File: src/rtl/digit_scan_if.sv
// rtl/digit_scan_if.sv - scan controller control and decoder-drive bundle
interface digit_scan_if;
    logic        run;
    logic [3:0]  digit_mask;
    logic [15:0] value;
    logic        sel_a;
    logic        sel_b;
    logic        sel_e_n;
    logic [3:0]  nibble;
    logic        frame_done;

    modport master (
        output run, digit_mask, value,
        input  sel_a, sel_b, sel_e_n, nibble, frame_done
    );

    modport slave (
        input  run, digit_mask, value,
        output sel_a, sel_b, sel_e_n, nibble, frame_done
    );
endinterface

File: src/rtl/digit_scan_ctrl.sv
// rtl/digit_scan_ctrl.sv - 4-digit time-multiplexed display scanner
// Drives a 2x4 active-low decoder with on/blank timing per enabled digit.
module digit_scan_ctrl #(
    parameter int ON_CYC    = 50000,
    parameter int BLANK_CYC = 500,
    parameter int CNT_W     = 16
) (
    input  logic         clk,
    input  logic         rst_n,
    digit_scan_if.slave  bus
);
    typedef enum logic [1:0] {IDLE, SHOW, BLANK} state_t;

    localparam logic [CNT_W-1:0] ON_LAST    = CNT_W'(ON_CYC - 1);
    localparam logic [CNT_W-1:0] BLANK_LAST = (BLANK_CYC > 0) ? CNT_W'(BLANK_CYC - 1) : '0;

    state_t           state;
    logic [1:0]       idx;
    logic [3:0]       nibble;
    logic             sel_e_n;
    logic             frame_done;
    logic [CNT_W-1:0] cnt;

    logic             active;
    logic [1:0]       low_idx;
    logic [1:0]       nxt_idx;
    logic             nxt_wrap;
    logic [2:0]       sum;

    assign active = bus.run && (bus.digit_mask != 4'd0);

    // Lowest enabled digit, and the next enabled digit circularly above idx.
    // Offset 4 lands back on idx itself, which covers the single-digit case.
    always_comb begin
        low_idx  = 2'd0;
        nxt_idx  = idx;
        nxt_wrap = 1'b1;
        sum      = 3'd0;
        for (int i = 3; i >= 0; i--) begin
            if (bus.digit_mask[i]) low_idx = 2'(i);
        end
        for (int k = 4; k >= 1; k--) begin
            sum = {1'b0, idx} + 3'(k);
            if (bus.digit_mask[sum[1:0]]) begin
                nxt_idx  = sum[1:0];
                nxt_wrap = (sum[1:0] <= idx);
            end
        end
    end

    always_ff @(posedge clk or negedge rst_n) begin
        if (!rst_n) begin
            state      <= IDLE;
            idx        <= 2'd0;
            nibble     <= 4'd0;
            sel_e_n    <= 1'b1;
            frame_done <= 1'b0;
            cnt        <= '0;
        end else begin
            frame_done <= 1'b0;
            if (!active) begin
                state   <= IDLE;
                idx     <= 2'd0;
                sel_e_n <= 1'b1;
                cnt     <= '0;
            end else begin
                case (state)
                    IDLE: begin
                        state   <= SHOW;
                        idx     <= low_idx;
                        nibble  <= bus.value[{low_idx, 2'b00} +: 4];
                        sel_e_n <= 1'b0;
                        cnt     <= '0;
                    end
                    SHOW: begin
                        if (cnt == ON_LAST) begin
                            if (BLANK_CYC > 0) begin
                                state   <= BLANK;
                                sel_e_n <= 1'b1;
                                cnt     <= '0;
                            end else begin
                                idx        <= nxt_idx;
                                nibble     <= bus.value[{nxt_idx, 2'b00} +: 4];
                                frame_done <= nxt_wrap;
                                cnt        <= '0;
                            end
                        end else begin
                            cnt <= cnt + 1'b1;
                        end
                    end
                    BLANK: begin
                        if (cnt == BLANK_LAST) begin
                            state      <= SHOW;
                            idx        <= nxt_idx;
                            nibble     <= bus.value[{nxt_idx, 2'b00} +: 4];
                            sel_e_n    <= 1'b0;
                            frame_done <= nxt_wrap;
                            cnt        <= '0;
                        end else begin
                            cnt <= cnt + 1'b1;
                        end
                    end
                    default: begin
                        state   <= IDLE;
                        sel_e_n <= 1'b1;
                        cnt     <= '0;
                    end
                endcase
            end
        end
    end

    assign bus.sel_a      = idx[1];
    assign bus.sel_b      = idx[0];
    assign bus.sel_e_n    = sel_e_n;
    assign bus.nibble     = nibble;
    assign bus.frame_done = frame_done;
endmodule

File: src/flat_wrapper.sv
// flat-port wrapper written by rule: the top's interface ports become plain ports
module digit_scan_ctrl_flat 
#(
    parameter int ON_CYC    = 50000,
    parameter int BLANK_CYC = 500,
    parameter int CNT_W     = 16
)
  (clk, rst_n, bus_run, bus_digit_mask, bus_value, bus_sel_a, bus_sel_b, bus_sel_e_n, bus_nibble, bus_frame_done);
  digit_scan_if bus_i ();
  input  logic clk;
  input  logic rst_n;
  input wire logic [$bits(bus_i.run)-1:0] bus_run;
  input wire logic [$bits(bus_i.digit_mask)-1:0] bus_digit_mask;
  input wire logic [$bits(bus_i.value)-1:0] bus_value;
  output wire logic [$bits(bus_i.sel_a)-1:0] bus_sel_a;
  output wire logic [$bits(bus_i.sel_b)-1:0] bus_sel_b;
  output wire logic [$bits(bus_i.sel_e_n)-1:0] bus_sel_e_n;
  output wire logic [$bits(bus_i.nibble)-1:0] bus_nibble;
  output wire logic [$bits(bus_i.frame_done)-1:0] bus_frame_done;
  assign bus_i.run = bus_run;
  assign bus_i.digit_mask = bus_digit_mask;
  assign bus_i.value = bus_value;
  assign bus_sel_a = bus_i.sel_a;
  assign bus_sel_b = bus_i.sel_b;
  assign bus_sel_e_n = bus_i.sel_e_n;
  assign bus_nibble = bus_i.nibble;
  assign bus_frame_done = bus_i.frame_done;
  digit_scan_ctrl #(.ON_CYC(ON_CYC), .BLANK_CYC(BLANK_CYC), .CNT_W(CNT_W)) u_core (.clk(clk), .rst_n(rst_n), .bus(bus_i));
endmodule
File: config.mk
export PLATFORM = asap7
export DESIGN_NAME = digit_scan_ctrl_flat
export DESIGN_NICKNAME = d
export VERILOG_FILES = /design/src/rtl/digit_scan_if.sv /design/src/rtl/digit_scan_ctrl.sv /design/src/flat_wrapper.sv
export SDC_FILE = /design/constraint.sdc
export NUM_CORES = 1
export LEC_CHECK = 0
export ABC_CLOCK_PERIOD_IN_PS = 410
export BUFFER_PORTS_ARGS = -buffer_cell BUFx2_ASAP7_75t_R
export CORE_ASPECT_RATIO = 0.7
export CORE_MARGIN = 0.75
export CORE_UTILIZATION = 55
export CORNER = TC
export CTS_BUF_LIST = BUFx2_ASAP7_75t_R
export DETAILED_ROUTE_END_ITERATION = 16
export PLACE_DENSITY = 0.89
export SYNTH_ARGS = -nofsm -noshare
export SYNTH_HDL_FRONTEND = slang
export SYNTH_SLANG_ARGS = --single-unit
File: constraint.sdc
# times in ps, capacitances in fF
create_clock -name clk -period 410 [get_ports clk]
set_clock_uncertainty 15 [all_clocks]
set_input_delay 0 -clock clk [delete_from_list [all_inputs] [get_ports clk]]
set_output_delay 0 -clock clk [all_outputs]
set_load 10 [all_outputs]
* Yosys cells after proc, flatten, opt, wreduce, memory -nomap -nowiden
Index checks and enable logic that the tools add are counted.
Operators by class: add/sub/neg operators 5, order comparisons 8, equal/unequal tests 8, shift-type cells 2, multiplexer cells 40, reduce and logical (&&, ||, !) cells 7
Operator list (count):
- 16-bit two-way mux | 3
- 16-bit one-hot mux with 2 select lines | 1
- 16-bit by 5-bit indexed part select with 4-bit output | 2
- 2-bit two-way mux | 13
- 16-bit by 1-bit adder with 16-bit output, second input constant | 1
- 16-bit equality test, second input constant | 1
- 16-bit by 9-bit equality test with 1-bit output, second input constant | 1
- 1-bit two-way mux | 14
- 2-bit by 3-bit < comparator with 1-bit output, second input constant | 4
- 3-bit inequality test, second input constant | 3
- 1-bit binary-select mux with 2-bit select | 4
- 2-bit less-or-equal comparator | 4
- 4-bit one-hot mux with 2 select lines | 1
- 2-bit one-hot mux with 3 select lines | 1
- 2-bit by 1-bit adder with 2-bit output, second input constant | 2
- 2-bit adder, second input constant | 2
- 4-bit two-way mux | 1
- 2-bit one-hot mux with 2 select lines | 1
- 2-bit AND reduction | 2
- 4-bit nonzero test | 1
- 1-bit one-hot mux with 3 select lines | 1
- 3-bit AND reduction | 1
- 2-bit by 1-bit equality test with 1-bit output, second input constant | 1
- 2-bit equality test, second input constant | 1
- other kinds (4) | 4
Storage, ports and cells: register bits 26, bits of input ports 23, output and inout bits 8, word-level logic and storage cells 76

* Longest topological paths before layout
Gate-level depths: netlist (run 1).
depth after elaboration 10, mapped depth 7

* Least setup slack after synthesis (run 1)
Ideal clock, no wire load.
path type reg2reg, start point register u_core.cnt[0], end point register u_core.cnt[15], library setup time 18.8 ps, arrival time 308.4 ps, setup slack 67.8 ps, stages on the path, launching flop included 7, path buffers 0, period minus slack after synthesis 342.2 ps, cell sequence DFFASRHQNx1 > OR5x1 > OR5x1 > OR2x2 > OR4x1 > XNOR2x1 > AND2x2
Between the ends: cells in the longest elaborated chain, start to end 4, elaborated cells on any way between the ends 7, classes of those cells add/sub: 1; eq/ne: 2; mux: 4
Ends and longest elaborated chain:
- start: declaration | line digit_scan_ctrl.sv:22 | logic [CNT_W-1:0] cnt;
- start signal: assignment | line digit_scan_ctrl.sv:88 | cnt <= cnt + 1'b1;
- start signal: assignment | line digit_scan_ctrl.sv:100 | cnt <= cnt + 1'b1;
- 16-bit by 1-bit adder with 16-bit output (tied with other cells) | line digit_scan_ctrl.sv:88, digit_scan_ctrl.sv:100
- 16-bit two-way mux, on equally long branches | line digit_scan_ctrl.sv:92, digit_scan_ctrl.sv:76
- 16-bit one-hot mux with 2 select lines * | line digit_scan_ctrl.sv:67 | case (state)
- 16-bit two-way mux * | line digit_scan_ctrl.sv:61 | if (!active) begin
Every way passes the cells marked *; elsewhere a longest branch is shown, timed or not. A chain may end at the register's enable or synchronous reset.

* Worst setup path after layout (run 1)
Ends and elaborated chain as after synthesis.

==> results.ini, run 1 <==
[global_route]
grt_pass1_wl_um=867
track_usage_pct=9.91
grt_pass1_vias=1892
grt_max_degree=27
grt.overflow.total=0

[cts]
cts_tree=built
clockRootBuffer=BUFx2
cts_buffers=3
clkLatencyLatePin_ps=49
ctsLongestPathBuffers=2
post_cts_resized=0
htreeDepth=1
clock_sinks=26
clk_pin_slew_ps=40

[yosys]
ys_warn_count=1
yosysSeqAreaShare_pct=38.5
syn_inst=187
syn_avg_cell_area_um2=0.137
syn_area_um2=25.6
synth_seq_cells=26
ys_types=31

[power]
p_switching_w=0.000131
p_leak_nw=21.0
p_int_w=0.000136
irDropWorstVdd_mv=3.41
power_w=0.000267
p_comb_share_pct=59.1
seq_power_share_pct=30.4
powerDensity_nw_per_um2=8410
p_sw_share_pct=49.0
clkPwrFrac_pct=10.6

[timing]
maxSlewViolCount=0
setup_ws_ps=48.2
setup_viol=0
min_period_over_period_pct=88.2
rsz0062_at_grt=false
worstMarginPinSlew_ps=113
fin_crit_ps=362
final_hold_viol_count=0
slew_headroom_pct=64.7
fmax_mhz=2760
setup_tns_ps=0

[min_path]
min_path_type=input pin to flip-flop

[critical_path]
worstPathRequired_ps=430
crit_slowest_cell=DFFASRHQNx1
end_kind=flip-flop
cp-start-kind=flip-flop
crit_arrival_ps=382
crit_path_max_fanout=7
worstSetupPathType=flip-flop to flip-flop
crit_chain=OR5x1 > OR5x1 > OR2x2 > OR4x1 > XNOR2x1 > AND2x2
cp_common_cell=OR5x1
max_stage_delay_ps=90

[finish]
diodes=0
finalNetCount=290
final_cell_mix=BUFx2 (55), DFFASRHQNx1 (26), TIEHIx1 (26), AND3x1 (24), INVx1 (22)
layoutNonFillerInstCount=305
fill_cells=241
syn_to_final_growth_pct=23.9
drive_gt1_share_pct=33.6
mostFrequentLayoutCell=BUFx2

[route]
vias_per_cell=7.06
drc_errors=0
firstDrtPassIters=4
wire_per_inst_um=1.74
dr_total_vias=2154
routed_wl_um=531
drt_iter0_markers=70
drtAntennaViolNets=0

[floorplanning]
die_w_um=9.66
die_h_um=7.21
io_pins=31
coreArea_um2=43.7
start_util_pct=58.6
dieArea_um2=69.7
rows=20

[place]
post-dp-hpwl_um=394
pre_cts_slack_ps=56.9
numPlacedInstances=280
place.gp.congestion=0.603
io_buffer_count=30

[outcome]
status=finished clean

[flow_run]
cap_violations=0

-- flip-flops by register name (all words and copies together), names as in the netlist --
signal	count
u_core.bus.sel_e_n	1
u_core.bus.nibble	4
u_core.bus.frame_done	1
u_core.idx	2
u_core.state	2
u_core.cnt	16
-- cells in the mapped netlist --
cell type	number	area (um^2)
AND2x2	8	0.700
AO33x2	1	0.146
OR3x1	11	0.962
NAND2x1	15	1.31
TIEHIx1	1	0.0437
AO21x1	6	0.525
AOI221x1	1	0.204
OAI21x1	8	0.933
INVx1	22	0.962
OR2x2	4	0.350
AOI21x1	4	0.467
BUFx2	2	0.146
OR5x1	2	0.233
AND3x1	24	2.10
OR4x1	4	0.408
AND5x1	3	0.350
XOR2x2	4	0.642
OA22x2	2	0.292
NOR3x1	1	0.160
AND4x1	7	0.714
XNOR2x1	2	0.350
AOI211x1	3	0.525
AO221x1	3	0.437
AO31x2	2	0.467
OA21x2	6	0.612
AO32x1	2	0.233
DFFASRHQNx1	26	9.86
OAI22x1	2	0.292
NOR2x1	3	0.262
OA211x2	7	0.816
AO22x1	1	0.131
-- metal layers --
metal  up-vias  wire length [um]  track usage [%]
M1         817                 -                -
M2        1123               204             26.5
M3         190               236             17.7
M4          24                72             2.49
M5           0                17             2.13
M6           0                 0                0
M7           -                 0                0
-- cell families after synthesis --
logic type	after synthesis	share of synthesized area (%)
xor+xnor	6	3.87
compound gates	48	23.7
flops	26	38.5
buf+inv	24	4.32
simple gates	82	29.5
other cells	1	0.171
-- final cells by class --
| type | instances | area, um^2 | share of cell area [%] |
|---|---|---|---|
| Multi-Input combinational cell | 136 | 14.6 | 46.1 |
| Sequential cell | 26 | 9.86 | 31.0 |
| Timing Repair Buffer | 52 | 3.79 | 11.9 |
| Tap cell | 40 | 1.17 | 3.67 |
| Tie cell | 26 | 1.14 | 3.58 |
| Inverter | 22 | 0.962 | 3.03 |
| Clock buffer | 3 | 0.219 | 0.689 |
-- power by group through the flow --
stage | Combinational (W) | Sequential, W | Clock, W
after floorplan | 0.000122 | 0.0000815 | 0
after global placement | 0.000145 | 0.0000826 | 0
after detailed placement | 0.000146 | 0.0000831 | 0
after CTS | 0.000157 | 0.0000810 | 0.0000291
after global routing | 0.000165 | 0.0000819 | 0.0000309
final | 0.000158 | 0.0000811 | 0.0000283
-- final timing paths --
path,start,end,slack (ps),depth (start not counted)
max,u_core.cnt[0]$_DFF_PN0_,u_core.cnt[15]$_DFF_PN0_,48,6
min,bus_digit_mask[2],u_core.idx[0]$_DFFE_PN0P_,5,5
max reg2reg,u_core.cnt[0]$_DFF_PN0_,u_core.cnt[15]$_DFF_PN0_,48,6
min reg2reg,u_core.bus.sel_e_n$_DFFE_PN1P_,u_core.bus.sel_e_n$_DFFE_PN1P_,41,1
max in group asynchronous,rst_n,u_core.bus.sel_e_n$_DFFE_PN1P_,311,5
min in group asynchronous,rst_n,u_core.cnt[5]$_DFF_PN0_,7,5
-- through the flow --
| stage | hold WS, ps | util [%] | instance area (um^2) |
|---|---|---|---|
| floorplan | -41.7 | - | 26.7 |
| global placement | 6.84 | 68.4 | 29.9 |
| detailed placement | 7.62 | 68.4 | 29.9 |
| CTS | 0.242 | 72.4 | 31.7 |
| global route | 2.89 | 72.6 | 31.8 |
| finish | 5.25 | 72.6 | 31.8 |
-- worst max-delay path, delay by kind of cell (launching register included) --
| family | cells | cell delay [ps] |
|---|---|---|
| XOR/XNOR | 1 | 13 |
| flip-flops | 1 | 90 |
| AND/OR/NAND/NOR | 5 | 228 |
-- repair_timing --
item,in CTS,in global routing
hold buffers,21,1
hold endpoints to repair,39,1
setup buffers,0,0
Power figures use the tool's default switching activity.
==> run 2: changes to the inputs <==
--- a/config.mk
+++ b/config.mk
@@ -8,7 +8,6 @@
 export ABC_CLOCK_PERIOD_IN_PS = 410
 export BUFFER_PORTS_ARGS = -buffer_cell BUFx2_ASAP7_75t_R
 export CORE_ASPECT_RATIO = 0.7
-export CORE_MARGIN = 0.75
 export CORE_UTILIZATION = 55
 export CORNER = TC
 export CTS_BUF_LIST = BUFx2_ASAP7_75t_R
==> run 2 against run 1 <==
Compared with the run above: critical path depth is the same; sequential share of layout area shrank 0.14 points; sequential cell count is the same.
==> results.ini, run 2 (synthesized netlist as in run 1, its figures left out) <==
[outcome]
status=finished clean

[place]
post-dp-hpwl_um=411  ; +4.3%
io_buffer_count=30  ; unchanged
place.gp.congestion=0.563  ; -6.6%
dpl_cell_area_um2=29.9  ; unchanged

[floorplanning]
die_w_um=10.2  ; +5.2%
die_h_um=7.71  ; +6.9%
io_pins=31  ; unchanged
start_util_pct=58.6  ; unchanged
rows=20  ; unchanged
coreArea_um2=43.7  ; unchanged
dieArea_um2=78.3  ; +12%

[cts]
clkLatencyLatePin_ps=52  ; +3 ps
cts_buffers=3  ; unchanged
post-cts-setup-buffers=0  ; unchanged
clockRootBuffer=BUFx2
clk_pin_slew_ps=47  ; +7 ps
clock_sinks=26  ; unchanged
ctsLongestPathBuffers=2  ; unchanged
cts_tree=built
htreeDepth=1  ; unchanged
post_cts_resized=0  ; unchanged

[power]
p_leak_nw=21.2  ; +0.75%
p_int_w=0.000137  ; +0.97%
p_sw_share_pct=49.7  ; +0.68 points
seq_power_share_pct=29.5  ; -0.9 points
powerDensity_nw_per_um2=8570  ; +1.9%
irDropWorstVdd_mv=3.60  ; +5.5%
clkPwrFrac_pct=11.6  ; +1.0 points
p_switching_w=0.000136  ; +3.8%
p_comb_share_pct=58.9  ; -0.2 points

[route]
dr_wl_m4_um=80  ; +11%
drc_errors=0  ; unchanged
wl_m2_um=197  ; -3.4%
drtAntennaViolNets=0  ; unchanged
wl_m3_um=253  ; +7.2%
routed_wl_um=551  ; +3.8%
drt_iter0_markers=117  ; +67%
vias_per_cell=7.25  ; +2.7%
wire_per_inst_um=1.79  ; +3.1%
dr_total_vias=2227  ; +3.4%
firstDrtPassIters=4  ; unchanged

[flow_run]
cap_violations=0  ; unchanged

[critical_path]
crit_chain=OR5x1 > OR5x1 > OR2x2 > OR4x1 > XNOR2x1 > AND2x2
max_stage_delay_ps=90  ; about the same
worstSetupPathType=flip-flop to flip-flop
crit_slowest_cell=DFFASRHQNx1
cp-start-kind=flip-flop
cp_common_cell=OR5x1
worstPathRequired_ps=433  ; +3 ps
crit_buf_inv=0  ; unchanged
crit_arrival_ps=385  ; +3 ps
crit_family=simple AND/OR/NAND/NOR gates
crit_path_max_fanout=7  ; unchanged
end_kind=flip-flop

[timing]
worstMarginPinSlew_ps=114  ; +1.31 ps
setup_tns_ps=0  ; unchanged
hold_ws_ps=2.14  ; -3.11 ps
final_hold_viol_count=0  ; unchanged
setup_viol=0  ; unchanged
slew_headroom_pct=64.3  ; -0.41 points
min_period_over_period_pct=88.2  ; about the same
fmax_mhz=2770  ; about the same
maxSlewViolCount=0  ; unchanged
fin_crit_ps=361  ; -0.351 ps
rsz0062_at_grt=false

[finish]
multi_input_area_um2=14.6  ; unchanged
seqCellArea_um2=9.86  ; unchanged
fill_cells=221  ; -8.3%
reg_top3=u_core.cnt (16), u_core.bus.nibble (4)
finalNetCount=291  ; +0.34%
max_flop_register=u_core.cnt
mostFrequentLayoutCell=BUFx2
final_cell_mix=BUFx2 (56), DFFASRHQNx1 (26), TIEHIx1 (26), AND3x1 (24), INVx1 (22)
fin_area_um2=31.9  ; +0.46%
largest_reg_flops=16  ; unchanged
drive_gt1_share_pct=34.1  ; +0.50 points
diodes=0  ; unchanged
syn_to_final_growth_pct=24.5

[global_route]
track_usage_pct=8.97  ; -0.94 points
grt_pass1_wl_um=898  ; +3.6%
grt.overflow.total=0  ; unchanged
grt_pass1_vias=1997  ; +5.5%
grt_max_degree=27  ; unchanged

[min_path]
min_path_type=input pin to asynchronous set/reset pin

[run 2: changes by cell type in the layout (fill, tap and decap cells not counted)]
cell	change
BUFx2	+1
INVx3	+1
[run 2: area by class of cell]
class                   instances  area share [%]
well taps                      40            3.66
clock inverters                 1           0.229
tie cells                      26            3.56
multi-input cells             136            45.8
repair buffers                 53            12.1
clock buffers                   3           0.686
flip-flops and latches         26            30.9
inverters                      22            3.02
[run 2: worst register-to-register path: stages, from the launching register on]
cell	delay, ps
DFFASRHQNx1	90
OR5x1	69
OR5x1	61
OR2x2	36
OR4x1	44
XNOR2x1	14
AND2x2	21
[run 2: metal layers]
layer,up-vias,share of wire (%),GRT usage [%]
M6,0,0,0
M3,196,46,16.3
M1,819,-,-
M2,1184,36,22.2
M4,28,15,3.39
M7,-,0,0
M5,0,3.6,2.29
[run 2: what timing repair did]
action,CTS,global route
setup endpoints to repair,0,0
endpoints found under the hold margin,39,1
hold buffers,22,1
[run 2: metrics by stage]
| stage | worst slack [ps] | std cells | power [W] | util (%) |
|---|---|---|---|---|
| finish | 48.6 | 307 | 0.000273 | 72.9 |
| global route | 41.4 | 307 | 0.000282 | 72.9 |
| CTS | 49.7 | 306 | 0.000272 | 72.8 |
| detailed placement | 55.4 | 280 | 0.000231 | 68.4 |
| global placement | 59.6 | 280 | 0.000229 | 68.4 |
| floorplan | 67.8 | 212 | 0.000204 | - |
[run 2: worst paths after layout]
kind                                                 from                          endpoint  slack [ps]  cells past startpoint
max reg2reg                       u_core.cnt[0]$_DFF_PN0_          u_core.cnt[15]$_DFF_PN0_          49                      6
min                                                 rst_n       u_core.state[1]$_DFFE_PN0P_           2                      5
min in group clk                             bus_value[7]  u_core.bus.nibble[3]$_DFFE_PN0P_           7                      6
max in group asynchronous                           rst_n    u_core.bus.sel_e_n$_DFFE_PN1P_         311                      5
min reg2reg                u_core.bus.sel_e_n$_DFFE_PN1P_    u_core.bus.sel_e_n$_DFFE_PN1P_          41                      1
max                               u_core.cnt[0]$_DFF_PN0_          u_core.cnt[15]$_DFF_PN0_          49                      6
[run 2: power by group through the flow]
stage	Clock (W)	Combinational (W)	Sequential, W
floorplan	0	0.000122	0.0000815
global placement	0	0.000146	0.0000824
detailed placement	0	0.000148	0.0000828
CTS	0.0000318	0.000159	0.0000807
global route	0.0000337	0.000167	0.0000816
finish	0.0000317	0.000161	0.0000807
==> run 3: changes to the inputs <==
--- a/config.mk
+++ b/config.mk
@@ -12,7 +12,9 @@
 export CORNER = TC
 export CTS_BUF_LIST = BUFx2_ASAP7_75t_R
 export DETAILED_ROUTE_END_ITERATION = 16
-export PLACE_DENSITY = 0.89
+export HOLD_SLACK_MARGIN = 15.0
+export PLACE_DENSITY_LB_ADDON = 0.05
 export SYNTH_ARGS = -nofsm -noshare
 export SYNTH_HDL_FRONTEND = slang
 export SYNTH_SLANG_ARGS = --single-unit
+export TNS_END_PERCENT = 5
==> run 3 against run 2 <==
Compared with the run above: wire length increased by 1.1%; fmax is 0.51% lower; design area grew 3.9%; critical path depth is 4 higher; combinational power increased by 6%; sequential share of layout area fell by 1.2 points; clock-buffer cell count stayed put; total power up 3.4%; sequential power barely moved; register-to-register slack worse by 2 ps; global-route usage barely moved; largest cell class unchanged.
==> results.ini, run 3 (synthesized netlist as in run 1, its figures left out) <==
[place]
post-dp-hpwl_um=424  ; +3.1%
place.gp.congestion=0.589  ; +4.5%
io_buffer_count=30  ; unchanged

[power]
p_int_w=0.000146  ; +6.3%
seq_power_share_pct=28.6  ; -0.9 points
p_switching_w=0.000136  ; +0.51%
clkPwrFrac_pct=11.0  ; -0.6 points
p_comb_share_pct=60.4  ; +1.5 points
irDropWorstVdd_mv=3.87  ; +7.6%
powerDensity_nw_per_um2=8530  ; -0.43%
p_leak_nw=22.5  ; +6.2%
p_sw_share_pct=48.3  ; -1.4 points

[route]
vias_per_cell=6.89  ; -5.0%
wire_per_inst_um=1.72  ; -4.2%
dr_total_vias=2232  ; +0.22%
routed_wl_um=557  ; +1.1%
drtAntennaViolNets=0  ; unchanged
firstDrtPassIters=4  ; unchanged
drc_errors=0  ; unchanged
drt_iter0_markers=28  ; -76%

[critical_path]
crit_path_max_fanout=6  ; -1
reg2reg_depth=10  ; +4
crit_slowest_cell=DFFASRHQNx1
crit_chain=NAND2x1 > AND3x1 > AO21x1 > AOI211x1 > AO31x2 > BUFx2 > BUFx2 > AOI21x1 > BUFx2 > BUFx2
crit_family=compound AO/OA/AOI/OAI gates
worstPathRequired_ps=432  ; about the same
end_kind=flip-flop
crit_arrival_ps=385  ; about the same
cp-start-kind=flip-flop
crit_cells=10  ; +4
max_stage_delay_ps=89  ; about the same
crit_buf_inv=4  ; +4
worstSetupPathType=flip-flop to flip-flop
cp_common_cell=BUFx2

[cts]
clock_sinks=26  ; unchanged
htreeDepth=1  ; unchanged
cts_tree=built
clk_pin_slew_ps=42  ; -5 ps
ctsLongestPathBuffers=2  ; unchanged
cts_buffers=3  ; unchanged
clockRootBuffer=BUFx2
post-cts-setup-buffers=0  ; unchanged
clkLatencyLatePin_ps=52  ; about the same

[outcome]
status=finished clean

[finish]
mostFrequentLayoutCell=BUFx2
finish.utilization_pct=75.8  ; +2.8 points
reg_top3=u_core.cnt (16), u_core.bus.nibble (4)
syn_to_final_growth_pct=29.3
max_flop_register=u_core.cnt
largest_reg_flops=16  ; unchanged
diodes=0  ; unchanged
drive_gt1_share_pct=38.0  ; +3.9 points
finalNetCount=308  ; +5.8%
fill_cells=227  ; +2.7%
final_cell_mix=BUFx2 (73), DFFASRHQNx1 (26), TIEHIx1 (26), AND3x1 (24), INVx1 (22)

[global_route]
grt_pass1_vias=2033  ; +1.8%
track_usage_pct=8.99  ; +0.026 points
grt_max_degree=27  ; unchanged
grt_pass1_wl_um=916  ; +2.0%
grt.overflow.total=0  ; unchanged

[timing]
slew_headroom_pct=64.1  ; -0.16 points
setup_viol=0  ; unchanged
final_hold_viol_count=0  ; unchanged
worstMarginPinSlew_ps=115  ; +0.511 ps
fin_crit_ps=363  ; +1.87 ps
fmax_mhz=2750  ; -0.51%
min_period_over_period_pct=88.6  ; +0.45 points
rsz0062_at_grt=false
maxSlewViolCount=0  ; unchanged
setup_tns_ps=0  ; unchanged

[flow_run]
cap_violations=0  ; unchanged

[floorplanning]
coreArea_um2=43.7  ; unchanged
dieArea_um2=78.3  ; unchanged
io_pins=31  ; unchanged
die_w_um=10.2  ; unchanged
rows=20  ; unchanged
die_h_um=7.71  ; unchanged
start_util_pct=58.6  ; unchanged

[min_path]
hold-path-cell-count=5
min_path_type=input pin to flip-flop

run 3: cell count changes in the layout (fill, tap and decap cells not counted), sizes merged:
cell	before	now
BUF	56	73
run 3: area by class of cell:
class | instances | area, um^2 | area share [%]
Tie cell | 26 | 1.14 | 3.43
Clock inverter | 1 | 0.0729 | 0.220
Tap cell | 40 | 1.17 | 3.52
Inverter | 22 | 0.962 | 2.90
Clock buffer | 3 | 0.219 | 0.660
Timing Repair Buffer | 70 | 5.10 | 15.4
Multi-Input combinational cell | 136 | 14.6 | 44.1
Sequential cell | 26 | 9.86 | 29.7
run 3: final timing paths:
kind / start / endpoint / slack, ps
hold reg to reg: u_core.bus.sel_e_n$_DFFE_PN1P_ / u_core.bus.sel_e_n$_DFFE_PN1P_ / 43
hold / removal: bus_digit_mask[3] / u_core.idx[0]$_DFFE_PN0P_ / 17
setup / recovery: u_core.idx[0]$_DFFE_PN0P_ / u_core.bus.nibble[3]$_DFFE_PN0P_ / 47
min in group asynchronous: rst_n / u_core.cnt[2]$_DFF_PN0_ / 22
setup reg to reg: u_core.idx[0]$_DFFE_PN0P_ / u_core.bus.nibble[3]$_DFFE_PN0P_ / 47
max in group asynchronous: rst_n / u_core.bus.sel_e_n$_DFFE_PN1P_ / 298
run 3: timing repair:
action / in CTS / in global routing
hold buffers: 40 / 0
endpoints found under the hold margin: 50 / 0
gates resized for setup: 0 / 0
endpoints found under the setup margin: 0 / 0
run 3: worst reg2reg max path: cells and delay by family, from the launching register on:
kind	cells	stage delay [ps]
AOI/OAI and AO/OA	4	104
buffers and inverters	4	73
DFF	1	89
and+or+nand+nor	2	70
run 3: power groups by stage:
stage | combinational (W) | clock, W | sequential, W
5_1_grt | 0.000177 | 0.0000333 | 0.0000818
6_report | 0.000171 | 0.0000310 | 0.0000810
3_5_place_dp | 0.000147 | 0 | 0.0000832
2_1_floorplan | 0.000122 | 0 | 0.0000815
3_3_place_gp | 0.000145 | 0 | 0.0000826
4_1_cts | 0.000169 | 0.0000319 | 0.0000810
run 3: layer usage:
layer | vias up | wire (um) | track usage, %
M3 | 198 | 255 | 17.6
M4 | 17 | 84 | 2.65
M5 | 0 | 17 | 1.28
M7 | - | 0 | 0
M6 | 0 | 0 | 0
M2 | 1164 | 200 | 22.5
M1 | 853 | - | -
run 3: per-stage QoR:
| step | total power, W | std cells | worst slack (ps) | cell area [um^2] | hold slack (ps) |
|---|---|---|---|---|---|
| floorplan | 0.000204 | 212 | 67.8 | 26.7 | -41.7 |
| global placement | 0.000228 | 280 | 60.4 | 29.9 | 6.03 |
| detailed placement | 0.000230 | 280 | 53.5 | 29.9 | 7.32 |
| CTS | 0.000282 | 324 | 47.0 | 33.1 | 16.0 |
| global route | 0.000292 | 324 | 39.3 | 33.1 | 21.5 |
| finish | 0.000283 | 324 | 46.7 | 33.1 | 17.5 |
